<file path="config.mk">
export PLATFORM = ihp-sg13g2
export DESIGN_NAME = sram_pingpong_sched_flat
export DESIGN_NICKNAME = d
export VERILOG_FILES = /design/src/rtl/sram_sched_pkg.sv /design/src/rtl/sram_pingpong_sched_if.sv /design/src/rtl/sram_bank_slot.sv /design/src/rtl/sram_pingpong_sched.sv /design/src/flat_wrapper.sv
export SDC_FILE = /design/constraint.sdc
export NUM_CORES = 1
export LEC_CHECK = 0
export BUFFER_PORTS_ARGS = -buffer_cell sg13g2_buf_1
export CAP_MARGIN = 0
export CORE_UTILIZATION = 25
export CTS_BUF_LIST = sg13g2_buf_4 sg13g2_buf_8 sg13g2_buf_16
export DETAILED_ROUTE_END_ITERATION = 10
export HOLD_SLACK_MARGIN = 0.05
export MAX_ROUTING_LAYER = Metal4
export PLACE_DENSITY = 0.51
export SYNTH_ARGS = -nofsm -noshare
export SYNTH_HDL_FRONTEND = slang
export SYNTH_SLANG_ARGS = --single-unit
</file>
<file path="constraint.sdc">
create_clock -name clk_fast -period 3.05 [get_ports clk_fast]
set_clock_uncertainty 0.1 [all_clocks]
set_input_delay 0.61 -clock clk_fast [delete_from_list [all_inputs] [get_ports clk_fast]]
set_output_delay 0.61 -clock clk_fast [all_outputs]
set_load 0.03 [all_outputs]
</file>
<file path="src/rtl/sram_sched_pkg.sv">
// Shared types for the ping-pong SRAM frame-buffer scheduler: bank
// lifecycle states and the bank-index width.
package sram_sched_pkg;

  localparam int BANK_IDX_W = 1;

  typedef logic [BANK_IDX_W-1:0] bank_idx_t;

  typedef enum logic [1:0] {
    FREE     = 2'd0,
    FILLING  = 2'd1,
    FULL     = 2'd2,
    DRAINING = 2'd3
  } bank_state_e;

endpackage

</file>
<file path="src/rtl/sram_pingpong_sched_if.sv">
// Handshake bundle between the bank scheduler (slave) and the capture
// writer / USB reader / debug side (master).
interface sram_pingpong_sched_if
  import sram_sched_pkg::*;
#(
  parameter int ADDR_W = 20,
  parameter int DROP_W = 8
);

  logic                  abort;
  logic                  wr_start;
  logic                  wr_grant;
  logic [BANK_IDX_W-1:0] wr_bank;
  logic                  wr_busy;
  logic                  wr_done;
  logic [ADDR_W-1:0]     wr_len;
  logic                  rd_avail;
  logic [BANK_IDX_W-1:0] rd_bank;
  logic [ADDR_W-1:0]     rd_len;
  logic                  rd_start;
  logic                  rd_done;
  logic [DROP_W-1:0]     drop_cnt;
  logic [3:0]            bank_state;
  logic                  proto_err;

  modport slave (
    input  abort, wr_start, wr_done, wr_len, rd_start, rd_done,
    output wr_grant, wr_bank, wr_busy, rd_avail, rd_bank, rd_len,
           drop_cnt, bank_state, proto_err
  );

  modport master (
    output abort, wr_start, wr_done, wr_len, rd_start, rd_done,
    input  wr_grant, wr_bank, wr_busy, rd_avail, rd_bank, rd_len,
           drop_cnt, bank_state, proto_err
  );

endinterface

</file>
<file path="src/rtl/sram_bank_slot.sv">
// One SRAM bank's lifecycle state and stored frame length; exposes both the
// current and next state so the scheduler can register its outputs.
module sram_bank_slot
  import sram_sched_pkg::*;
#(
  parameter int ADDR_W = 20
) (
  input  logic              clk,
  input  logic              rst,
  input  logic              clear_i,
  input  logic              set_fill_i,
  input  logic              set_full_i,
  input  logic              set_drain_i,
  input  logic              set_free_i,
  input  logic [ADDR_W-1:0] len_i,
  output bank_state_e       state_o,
  output bank_state_e       state_next_o,
  output logic [ADDR_W-1:0] len_next_o
);

  bank_state_e       state_q, state_d;
  logic [ADDR_W-1:0] len_q, len_d;

  always_ff @(posedge clk or posedge rst) begin
    if (rst) begin
      state_q <= FREE;
      len_q   <= '0;
    end else begin
      state_q <= state_d;
      len_q   <= len_d;
    end
  end

  // A freed bank that is re-granted in the same cycle must end up FILLING.
  always_comb begin
    state_d = state_q;
    len_d   = len_q;
    if (clear_i) begin
      state_d = FREE;
    end else if (set_fill_i) begin
      state_d = FILLING;
    end else if (set_full_i) begin
      state_d = FULL;
      len_d   = len_i;
    end else if (set_drain_i) begin
      state_d = DRAINING;
    end else if (set_free_i) begin
      state_d = FREE;
    end
  end

  assign state_o      = state_q;
  assign state_next_o = state_d;
  assign len_next_o   = len_d;

endmodule

</file>
<file path="src/rtl/sram_pingpong_sched.sv">
// Ping-pong SRAM bank scheduler: grants banks to the capture writer, hands
// completed frames to the USB reader oldest-first, and overwrites on overflow.
module sram_pingpong_sched
  import sram_sched_pkg::*;
#(
  parameter int ADDR_W = 20,
  parameter int DROP_W = 8
) (
  input logic                  clk_fast,
  input logic                  rst,
  sram_pingpong_sched_if.slave bus
);

  bank_state_e       stQ   [2];
  bank_state_e       stD   [2];
  bank_state_e       effSt [2];
  logic [ADDR_W-1:0] lenD  [2];

  logic [1:0] setFill, setFull, setDrain, setFree;
  logic       busy, draining, startOk, doneOk, rdStartOk, rdDoneOk;
  logic       protoHit, dropHit;
  bank_idx_t  fillBank, drainBank, pick;

  logic              wr_grant_q, wr_grant_d;
  bank_idx_t         wr_bank_q, wr_bank_d;
  logic              wr_busy_q, wr_busy_d;
  logic              rd_avail_q, rd_avail_d;
  bank_idx_t         rd_bank_q, rd_bank_d;
  logic [ADDR_W-1:0] rd_len_q, rd_len_d;
  logic [DROP_W-1:0] drop_cnt_q, drop_cnt_d;
  logic [3:0]        bank_state_q, bank_state_d;
  logic              proto_err_q, proto_err_d;
  bank_idx_t         older_q, older_d;
  bank_idx_t         last_wr_q, last_wr_d;

  always_comb begin
    busy      = (stQ[0] == FILLING)  || (stQ[1] == FILLING);
    draining  = (stQ[0] == DRAINING) || (stQ[1] == DRAINING);
    fillBank  = bank_idx_t'(stQ[1] == FILLING);
    drainBank = bank_idx_t'(stQ[1] == DRAINING);
    startOk   = !bus.abort && bus.wr_start && !busy;
    doneOk    = !bus.abort && bus.wr_done && busy;
    rdStartOk = !bus.abort && bus.rd_start && rd_avail_q;
    rdDoneOk  = !bus.abort && bus.rd_done && draining;
    protoHit  = (bus.wr_start && busy) || (bus.wr_done && !busy) ||
                (bus.rd_start && !rd_avail_q) || (bus.rd_done && !draining);
  end

  // Reader moves are applied before arbitration, so a bank freed this cycle is
  // grantable and a bank the reader takes this cycle is never overwritten.
  always_comb begin
    effSt = stQ;
    if (rdDoneOk)  effSt[drainBank] = FREE;
    if (rdStartOk) effSt[rd_bank_q] = DRAINING;
    if (effSt[0] == FREE && effSt[1] == FREE)      pick = ~last_wr_q;
    else if (effSt[0] == FREE)                     pick = 1'b0;
    else if (effSt[1] == FREE)                     pick = 1'b1;
    else if (effSt[0] == FULL && effSt[1] == FULL) pick = older_q;
    else                                           pick = bank_idx_t'(effSt[1] == FULL);
    dropHit = startOk && (effSt[pick] == FULL);
  end

  always_comb begin
    setFill  = '0;
    setFull  = '0;
    setDrain = '0;
    setFree  = '0;
    if (startOk) setFill[pick] = 1'b1;
    if (doneOk) begin
      if (bus.wr_len != '0) setFull[fillBank] = 1'b1;
      else                  setFree[fillBank] = 1'b1;
    end
    if (rdStartOk) setDrain[rd_bank_q] = 1'b1;
    if (rdDoneOk)  setFree[drainBank]  = 1'b1;
  end

  for (genvar b = 0; b < 2; b++) begin : gSlot
    sram_bank_slot #(.ADDR_W(ADDR_W)) uSlot (
      .clk          (clk_fast),
      .rst          (rst),
      .clear_i      (bus.abort),
      .set_fill_i   (setFill[b]),
      .set_full_i   (setFull[b]),
      .set_drain_i  (setDrain[b]),
      .set_free_i   (setFree[b]),
      .len_i        (bus.wr_len),
      .state_o      (stQ[b]),
      .state_next_o (stD[b]),
      .len_next_o   (lenD[b])
    );
  end

  // A bank completing now is younger than whatever the other bank holds.
  always_comb begin
    wr_grant_d   = startOk;
    wr_bank_d    = startOk ? pick : wr_bank_q;
    last_wr_d    = startOk ? pick : last_wr_q;
    wr_busy_d    = (stD[0] == FILLING) || (stD[1] == FILLING);
    older_d      = (doneOk && bus.wr_len != '0) ? ~fillBank : older_q;
    drop_cnt_d   = drop_cnt_q;
    if (dropHit && drop_cnt_q != '1) drop_cnt_d = drop_cnt_q + DROP_W'(1);
    proto_err_d  = bus.abort ? 1'b0 : (proto_err_q | protoHit);
    bank_state_d = {stD[1], stD[0]};
    rd_avail_d   = (stD[0] != DRAINING) && (stD[1] != DRAINING) &&
                   ((stD[0] == FULL) || (stD[1] == FULL));
    rd_bank_d    = rd_bank_q;
    rd_len_d     = rd_len_q;
    if (rd_avail_d) begin
      rd_bank_d = (stD[0] == FULL && stD[1] == FULL) ? older_d
                                                     : bank_idx_t'(stD[1] == FULL);
      rd_len_d  = lenD[rd_bank_d];
    end
  end

  always_ff @(posedge clk_fast or posedge rst) begin
    if (rst) begin
      wr_grant_q   <= 1'b0;
      wr_bank_q    <= '0;
      wr_busy_q    <= 1'b0;
      rd_avail_q   <= 1'b0;
      rd_bank_q    <= '0;
      rd_len_q     <= '0;
      drop_cnt_q   <= '0;
      bank_state_q <= '0;
      proto_err_q  <= 1'b0;
      older_q      <= '0;
      last_wr_q    <= 1'b1;
    end else begin
      wr_grant_q   <= wr_grant_d;
      wr_bank_q    <= wr_bank_d;
      wr_busy_q    <= wr_busy_d;
      rd_avail_q   <= rd_avail_d;
      rd_bank_q    <= rd_bank_d;
      rd_len_q     <= rd_len_d;
      drop_cnt_q   <= drop_cnt_d;
      bank_state_q <= bank_state_d;
      proto_err_q  <= proto_err_d;
      older_q      <= older_d;
      last_wr_q    <= last_wr_d;
    end
  end

  assign bus.wr_grant   = wr_grant_q;
  assign bus.wr_bank    = wr_bank_q;
  assign bus.wr_busy    = wr_busy_q;
  assign bus.rd_avail   = rd_avail_q;
  assign bus.rd_bank    = rd_bank_q;
  assign bus.rd_len     = rd_len_q;
  assign bus.drop_cnt   = drop_cnt_q;
  assign bus.bank_state = bank_state_q;
  assign bus.proto_err  = proto_err_q;

endmodule

</file>
<file path="src/flat_wrapper.sv">
// flat-port wrapper written by rule: the top's interface ports become plain ports
module sram_pingpong_sched_flat import sram_sched_pkg::*;
#(
  parameter int ADDR_W = 20,
  parameter int DROP_W = 8
)
  (clk_fast, rst, bus_abort, bus_wr_start, bus_wr_done, bus_wr_len, bus_rd_start, bus_rd_done, bus_wr_grant, bus_wr_bank, bus_wr_busy, bus_rd_avail, bus_rd_bank, bus_rd_len, bus_drop_cnt, bus_bank_state, bus_proto_err);
  sram_pingpong_sched_if #(.ADDR_W(ADDR_W), .DROP_W(DROP_W)) bus_i ();
  input logic clk_fast;
  input logic rst;
  input wire logic [$bits(bus_i.abort)-1:0] bus_abort;
  input wire logic [$bits(bus_i.wr_start)-1:0] bus_wr_start;
  input wire logic [$bits(bus_i.wr_done)-1:0] bus_wr_done;
  input wire logic [$bits(bus_i.wr_len)-1:0] bus_wr_len;
  input wire logic [$bits(bus_i.rd_start)-1:0] bus_rd_start;
  input wire logic [$bits(bus_i.rd_done)-1:0] bus_rd_done;
  output wire logic [$bits(bus_i.wr_grant)-1:0] bus_wr_grant;
  output wire logic [$bits(bus_i.wr_bank)-1:0] bus_wr_bank;
  output wire logic [$bits(bus_i.wr_busy)-1:0] bus_wr_busy;
  output wire logic [$bits(bus_i.rd_avail)-1:0] bus_rd_avail;
  output wire logic [$bits(bus_i.rd_bank)-1:0] bus_rd_bank;
  output wire logic [$bits(bus_i.rd_len)-1:0] bus_rd_len;
  output wire logic [$bits(bus_i.drop_cnt)-1:0] bus_drop_cnt;
  output wire logic [$bits(bus_i.bank_state)-1:0] bus_bank_state;
  output wire logic [$bits(bus_i.proto_err)-1:0] bus_proto_err;
  assign bus_i.abort = bus_abort;
  assign bus_i.wr_start = bus_wr_start;
  assign bus_i.wr_done = bus_wr_done;
  assign bus_i.wr_len = bus_wr_len;
  assign bus_i.rd_start = bus_rd_start;
  assign bus_i.rd_done = bus_rd_done;
  assign bus_wr_grant = bus_i.wr_grant;
  assign bus_wr_bank = bus_i.wr_bank;
  assign bus_wr_busy = bus_i.wr_busy;
  assign bus_rd_avail = bus_i.rd_avail;
  assign bus_rd_bank = bus_i.rd_bank;
  assign bus_rd_len = bus_i.rd_len;
  assign bus_drop_cnt = bus_i.drop_cnt;
  assign bus_bank_state = bus_i.bank_state;
  assign bus_proto_err = bus_i.proto_err;
  sram_pingpong_sched #(.ADDR_W(ADDR_W), .DROP_W(DROP_W)) u_core (.clk_fast(clk_fast), .rst(rst), .bus(bus_i));
endmodule
</file>
==> impl_metrics.tcl, run 1 <==
set metrics [dict create \
    gp_congestion 0.599 \
    status "finished, violations left" \
    ir_drop_mv 2.29 \
    grt_remaining_overflow 0 \
    cts_tree "built" \
    num_io_pins 65 \
    path_clk_slew_ns 0.03 \
    critPathKind "input port to register" \
    postCtsSetupBuffers 0 \
    synth_cell_type_count 29 \
    busiest_layer "Metal2" \
    row_count 42 \
    postRouteAntennaNets 0 \
    slowest_delay_ns 0.40 \
    syn_avg_cell_area_um2 23.4 \
    hpwlAfterDp_mm 10.0 \
    finalMaxSlewViolations 0 \
    drv_fanout 1 \
    violations "max-fanout violations" \
    finalCriticalPeriod_ns 2.57 \
    cts_resized 0 \
    gr-usage-metal4 0 \
    cp_slowest_cell "nor2_1" \
    cp_cell_sequence "buf_1 > buf_1 > nand3b_1 > a22oi_1 > and3_1 > a22oi_1 > nand3_1 > nor2_1 > buf_1 > mux2_1 > mux2_1" \
    end_kind "register" \
    use_metal3 0.0827 \
    taps 0 \
    min_path_type "register to register" \
    drt_iter0_markers 70 \
    yosys-top-cells-area "dfrbpq_1 (60%), mux2_1 (22%), nor4_1 (1.3%)" \
    start_kind "input port" \
    worstRegToRegCells 10 \
    yosys_warnings 1 \
    cts_root_buf "buf_8" \
    hold_viol 0 \
    dieHeight_um 197 \
    setup_viol 0 \
    synth_top_area_frac 0.596 \
    clock_sinks 80 \
    tns_ns 0 \
    clk_latency_ns 0.29 \
    die_area_um2 38900 \
    cts_hold_buf 0 \
    crit_cells 11 \
    final_cell_mix "buf_1 (95), mux2_1 (80), dfrbpq_1 (80)" \
    syn-num-nets 308 \
    grt_pass1_vias 2820 \
    vias 2406 \
    drc 0 \
    finalCritPeriodShare 0.844 \
    max-cap-violations 0 \
    critPathTopFamily "simple AND/OR/NAND/NOR gates" \
    clockBufferDepth 2 \
    insertedDiodeCount 0 \
    critical_path_required_ns 3.13 \
    p_per_area_nw_per_um2 529 \
    yosys.area.top_type "dfrbpq_1" \
    p_leak_nw 1160 \
    postLayoutCoreUtil 0.307 \
    core-area_um2 25700 \
    maxSlewHeadroom 0.814 \
    path_buf_inv 3 \
    htree_levels 4 \
    grt_setup_unrepaired "false" \
    fmax_ghz 0.389 \
    critPathMaxFanout 8 \
    syn_to_final_growth_pct 19.9 \
    ys.flop_type "dfrbpq_1" \
    nNetsFinal 411 \
    arrival_ns 2.65 \
    yosysSeqAreaShare 0.596 \
    worst_slew_pin_slew_ns 0.466 \
    critPathMostFrequentCell "buf_1" \
    ys_ff_latch 80 \
    min_path_cells 2 \
    firstDrtPassIters 4 \
    drive_gt1_frac 0.0576 \
    antenna_found_initial 0 \
    wl_mm 12.9 \
    grt_pass1_wl_mm 19.7 \
    cts_buffers 17 \
    viasPerCell 6.30 \
    grtUsageTotal 0.0642 \
    grt_max_degree 17 \
    final_common_cell "buf_1" \
    total_power_mw 4.17 \
    initial_core_util 0.256 \
    syn_area_um2 6580 \
    chipWidth_um 197 \
    io_buffers 64 \
    detail_route.wl_per_cell_um 33.7 \
    synth_cells 281 \
    use_metal2 0.105 \
]
[cell usage after synthesis (4+ instances only)]
master and instances:
nor2_1 4, a21o_1 4, a22oi_1 8, nor4_1 8
nand2_1 10, and2_1 9, a21oi_1 8, mux2_1 80
or2_1 4, nand3_1 9, xnor2_1 5, dfrbpq_1 80
o21ai_1 7, buf_1 5, inv_1 11
[area by class of cell]
class	count	area (um^2)
clock buffers	17	749
multi-input cells	178	2460
inverters	11	59.9
repair buffers	96	699
fillers	1672	17800
flip-flops and latches	80	3920
[logic make-up (layout without fill, tap and decap cells)]
group,Yosys count,count (layout),share of synthesized area
buffers and inverters,23,124,0.0303
XOR/XNOR,6,6,0.0132
multiplexers,80,80,0.221
flip-flops,80,80,0.596
AO/OA/AOI/OAI,29,29,0.0460
AND/OR/NAND/NOR,63,63,0.0943
[power breakdown]
part,switching (mW),total [mW],internal (mW)
clock,0.334,1.12,0.784
sequential,0.115,2.14,2.02
combinational,0.481,0.917,0.436
[metrics by stage]
| stage | setup WS, ns | instance area, um^2 | hold slack [ns] | instances |
|---|---|---|---|---|
| finish | 0.477 | 7890 | 0.189 | 382 |
| global route | 0.299 | 7890 | 0.211 | 382 |
| CTS | 0.477 | 7890 | 0.197 | 382 |
| detailed placement | 0.166 | 7140 | 0.188 | 365 |
| global placement | 0.174 | 7140 | 0.182 | 365 |
| floorplan | 0.744 | 6580 | 0.192 | 281 |
[registers in the layout, summed over array words and instances, names as in the netlist, 4 cells and up]
register                  count
u_core.bus.rd_len            20
u_core.bus.bank_state         4
u_core.bus.drop_cnt           8
u_core.gSlot.uSlot.len_q     40
[tightest hold or removal path, stage by stage (launching register included)]
cell,delay (ns)
dfrbpq_1,0.18
inv_1,0.03
a21oi_1,0.05
[final timing paths]
kind / start / end / slack, ns
max: bus_abort / u_core.bus.rd_len[19]$_DFFE_PP0P_ / 0.48
min: u_core.bus.wr_bank$_DFFE_PP0P_ / u_core.bus.wr_bank$_DFFE_PP0P_ / 0.19
max reg2reg: u_core.bus.bank_state[3]$_DFF_PP0_ / u_core.bus.rd_len[19]$_DFFE_PP0P_ / 0.67
min reg2reg: u_core.bus.wr_bank$_DFFE_PP0P_ / u_core.bus.wr_bank$_DFFE_PP0P_ / 0.19
max in group asynchronous: rst / u_core.bus.rd_len[18]$_DFFE_PP0P_ / 1.53
min in group asynchronous: rst / u_core.gSlot[1].uSlot.len_q[12]$_DFF_PP0_ / 0.72
[layer usage]
metal | part of all wire | wire length, um
Metal4 | 0.0041 | 53
Metal2 | 0.51 | 6550
Metal3 | 0.49 | 6260
Metal5 | 0 | 0
No activity file was read; power rests on OpenSTA's default activity.
==> run 2: changes to the inputs <==
Clock period 3.05 ns to 2.7 ns, I/O delays scaled along.
==> run 2 against run 1 <==
Compared with the run above: the run still ends with max-fanout violations unresolved; clock-buffer cell count stayed put; clock power is 13% higher; non-clock buffer count is 5 higher; first-iteration DRC count increased by 50%; setup slack better by 0.086 ns; critical path depth is 2 lower; via count up 1.6%; final area grew 0.97%; final cell count up 1.3%; flip-flop and latch count unchanged.
==> impl_metrics.tcl, run 2 (synthesis results as in run 1) <==
set metrics [dict create \
    status "finished, violations left" \
    violations "max-fanout violations" \
    drt_iter0_markers 105 \
    wl_metal2_mm 6.85 \
    viasPerCell 6.32 \
    htree_levels 4 \
    regMostFlops "u_core.gSlot.uSlot.len_q" \
    path_clk_slew_ns 0.03 \
    ir_drop_mv 4.25 \
    cp_cell_sequence "buf_1 > nor4_1 > nand2_1 > o21ai_1 > buf_1 > buf_2 > mux2_1 > mux2_1 > mux2_1" \
    hpwlAfterDp_mm 10.3 \
    critPathTopFamily "buffers and inverters" \
    fin_cells 387 \
    dp.cells 370 \
    drc 0 \
    antenna_found_initial 0 \
    grt_max_degree 17 \
    finalMaxSlewViolations 0 \
    path_buf_inv 3 \
    dieHeight_um 197 \
    row_count 42 \
    clockBufferDepth 2 \
    critical_path_required_ns 2.78 \
    clock_sinks 80 \
    syn_to_final_growth_pct 21.0 \
    start_kind "input port" \
    nFillCells 1676 \
    clk_latency_ns 0.30 \
    hold_ws_ns 0.184 \
    critPathKind "input port to register" \
    core-area_um2 25700 \
    grt_pass1_vias 2776 \
    drv_fanout 1 \
    wl_metal4_um 60 \
    fmax_ghz 0.468 \
    arrival_ns 2.22 \
    maxSlewHeadroom 0.859 \
    finalCriticalPeriod_ns 2.14 \
    nNetsFinal 416 \
    insertedDiodeCount 0 \
    grt_setup_unrepaired "false" \
    vias 2445 \
    largest_reg_flops 40 \
    critPathMostFrequentCell "mux2_1" \
    cts_root_buf "buf_8" \
    min_path_type "register to register" \
    cts_tree "built" \
    p_per_area_nw_per_um2 596 \
    final_common_cell "buf_1" \
    place_ws_ns 0.206 \
    setup_viol 0 \
    critPathMaxFanout 8 \
    cts_buffers 17 \
    p_leak_nw 1160 \
    finalCritPeriodShare 0.791 \
    seq_area_um2 3920 \
    detail_route.wl_per_cell_um 34.1 \
    initial_core_util 0.256 \
    wl_metal3_mm 6.29 \
    wl_mm 13.2 \
    worst_slew_pin_slew_ns 0.355 \
    num_io_pins 65 \
    postLayoutCellArea_um2 7970 \
    multi_input_area_um2 2460 \
    total_power_mw 4.75 \
    final_cell_mix "buf_1 (90), mux2_1 (80), dfrbpq_1 (80)" \
    slowest_delay_ns 0.33 \
    tns_ns 0 \
    taps 0 \
    gp_congestion 0.603 \
    grt_pass1_wl_mm 20.3 \
    cts_hold_buf 0 \
    grt_remaining_overflow 0 \
    max-cap-violations 0 \
    layout_setup_ws_ns 0.563 \
    placed_cell_area_um2 7220 \
    firstDrtPassIters 4 \
    cp_slowest_cell "nor4_1" \
    postLayoutCoreUtil 0.310 \
    io_buffers 64 \
    cts_resized 0 \
    drive_gt1_frac 0.0827 \
    postRouteAntennaNets 0 \
    postCtsSetupBuffers 0 \
    grtUsageTotal 0.0659 \
    chipWidth_um 197 \
    hold_viol 0 \
    end_kind "register" \
    die_area_um2 38900 \
]
## run 2: changes by cell type in the layout (fill, tap and decap cells not counted)
cell   previous run  this run
buf_2             1         7
buf_4             0         4
buf_1            95        90
## run 2: worst paths after layout
check / cells past startpoint / slack, ns / endpoint / start
worst max-delay path: 9 / 0.56 / u_core.bus.rd_len[19]$_DFFE_PP0P_ / bus_wr_len[15]
worst min-delay path: 1 / 0.18 / u_core.bus.drop_cnt[4]$_DFFE_PP0P_ / u_core.bus.drop_cnt[4]$_DFFE_PP0P_
worst max register to register: 10 / 0.64 / u_core.bus.rd_len[2]$_DFFE_PP0P_ / u_core.bus.bank_state[3]$_DFF_PP0_
worst min register to register: 1 / 0.18 / u_core.bus.drop_cnt[4]$_DFFE_PP0P_ / u_core.bus.drop_cnt[4]$_DFFE_PP0P_
max in group asynchronous: 5 / 1.45 / u_core.bus.rd_len[4]$_DFFE_PP0P_ / rst
min in group asynchronous: 2 / 0.40 / u_core.bus.rd_len[5]$_DFFE_PP0P_ / rst
## run 2: routing by layer
metal	GRT usage	share of wire
Metal2	0.112	0.52
Metal3	0.0812	0.48
Metal5	-	0
Metal4	0	0.0045
## run 2: power by group
part           total [mW]  switching, mW  internal [mW]
logic                1.06          0.555          0.507
clock network        1.27          0.383          0.886
registers            2.42          0.129           2.29
total                4.75           1.07           3.68
## run 2: area by class of cell
class,count,share of cell area
clock buffers,17,0.0941
inverters,11,0.00752
multi-input cells,178,0.309
repair buffers,101,0.0973
flip-flops and latches,80,0.492
==> run 3: changes to the inputs <==
Clock period 2.7 ns to 2.2 ns, I/O delays scaled along.
==> run 3 against run 2 <==
Compared with the run above: the flow still finishes with violations (max-fanout violations); sequential power grew 23%; clock-buffer cell count unchanged; final area is 4.8% higher; die area unchanged; non-clock buffer count up 37; largest cell class unchanged.
==> impl_metrics.tcl, run 3 (synthesis results as in run 1) <==
set metrics [dict create \
    clk_latency_ns 0.29 \
    detail_route.wl_per_cell_um 31.6 \
    io_buffers 64 \
    num_io_pins 65 \
    finalMaxSlewViolations 0 \
    drt_iter0_markers 94 \
    insertedDiodeCount 0 \
    path_clk_slew_ns 0.03 \
    cts_resized 0 \
    setup_viol 0 \
    cts_root_buf "buf_8" \
    grtUsageTotal 0.0659 \
    grt_pass1_vias 2914 \
    maxSlewHeadroom 0.884 \
    worst_slew_pin_slew_ns 0.292 \
    clockBufferDepth 2 \
    violations "max-fanout violations" \
    postRouteAntennaNets 0 \
    taps 0 \
    status "finished, violations left" \
    drc 0 \
    ir_drop_mv 5.78 \
    row_count 42 \
    syn_to_final_growth_pct 26.8 \
    p_per_area_nw_per_um2 706 \
    total_power_mw 5.89 \
    min_path_type "register to register" \
    firstDrtPassIters 4 \
    regMostFlops "u_core.gSlot.uSlot.len_q" \
    grt_remaining_overflow 0 \
    core-area_um2 25700 \
    viasPerCell 6.03 \
    max-cap-violations 0 \
    finalCritPeriodShare 0.897 \
    cts_tree "built" \
    grt_pass1_wl_mm 20.3 \
    p_leak_nw 1140 \
    final_common_cell "buf_1" \
    dieHeight_um 197 \
    finalCriticalPeriod_ns 1.97 \
    critPathMaxFanout 6 \
    wl_mm 13.4 \
    drive_gt1_frac 0.0873 \
    grt_setup_unrepaired "false" \
    tns_ns 0 \
    end_kind "register" \
    largest_reg_flops 40 \
    hold_viol 0 \
    htree_levels 4 \
    cts_buffers 17 \
    arrival_ns 2.05 \
    gp_congestion 0.612 \
    critPathKind "input port to register" \
    fmax_ghz 0.507 \
    cts_hold_buf 0 \
    grt_max_degree 17 \
    antenna_found_initial 0 \
    start_kind "input port" \
    postCtsSetupBuffers 0 \
    critical_path_required_ns 2.27 \
    hpwlAfterDp_mm 10.6 \
    initial_core_util 0.256 \
    chipWidth_um 197 \
    drv_fanout 1 \
    nNetsFinal 453 \
    clock_sinks 80 \
    vias 2558 \
    die_area_um2 38900 \
    hold_ws_ns 0.185 \
    final_cell_mix "buf_1 (122), mux2_1 (80), dfrbpq_1 (80)" \
]
## run 3: cell count changes in the layout (fill, tap and decap cells not counted), sizes merged
cell,delta
buf,+37
## run 3: per-layer routing
metal / wire (um) / track usage / up-vias
Metal5: 0 / - / -
Metal4: 114 / 0.000570 / 0
Metal3: 6320 / 0.0808 / 23
Metal2: 6970 / 0.112 / 1176
Metal1: - / - / 1359
## run 3: path summary, 6_finish.rpt
path | slack [ns] | cells after the start | startpoint | end
worst min register to register | 0.19 | 1 | u_core.bus.drop_cnt[3]$_DFFE_PP0P_ | u_core.bus.drop_cnt[3]$_DFFE_PP0P_
max in group asynchronous | 1.07 | 5 | rst | u_core.bus.rd_len[1]$_DFFE_PP0P_
min in group asynchronous | 0.47 | 3 | rst | u_core.gSlot[1].uSlot.len_q[12]$_DFF_PP0_
worst min-delay path | 0.19 | 1 | u_core.bus.drop_cnt[3]$_DFFE_PP0P_ | u_core.bus.drop_cnt[3]$_DFFE_PP0P_
worst max-delay path | 0.23 | 11 | bus_wr_len[19] | u_core.bus.rd_len[10]$_DFFE_PP0P_
worst max register to register | 0.29 | 10 | u_core.bus.bank_state[3]$_DFF_PP0_ | u_core.bus.rd_len[12]$_DFFE_PP0P_
## run 3: final cells by class
| cell class | count | area [um^2] |
|---|---|---|
| Sequential cell | 80 | 3920 |
| Fill cell | 1671 | 17300 |
| Clock buffer | 17 | 749 |
| Inverter | 11 | 59.9 |
| Timing Repair Buffer | 138 | 1150 |
| Multi-Input combinational cell | 178 | 2460 |
## run 3: worst max-delay path, stage by stage
cell	delay, ns
buf_1	0.07
nor4_1	0.19
buf_2	0.13
nand3_1	0.14
buf_1	0.11
o21ai_1	0.14
buf_1	0.17
buf_1	0.20
mux2_1	0.21
mux2_1	0.12
mux2_1	0.11
## run 3: power by group
part           switching (mW)  internal, mW
logic                   0.682         0.686
registers               0.174          2.81
clock network           0.456          1.09
total                    1.31          4.58
## run 3: through the flow
| step | cell area, um^2 | instances | util | setup WS (ns) |
|---|---|---|---|---|
| after global placement | 7600 | 407 | 0.296 | -0.127 |
| after floorplan | 6580 | 281 | - | 0.0642 |
| final | 8340 | 424 | 0.325 | 0.227 |
| after detailed placement | 7600 | 407 | 0.296 | -0.107 |
| after global routing | 8340 | 424 | 0.325 | 0.0797 |
| after CTS | 8340 | 424 | 0.325 | 0.195 |
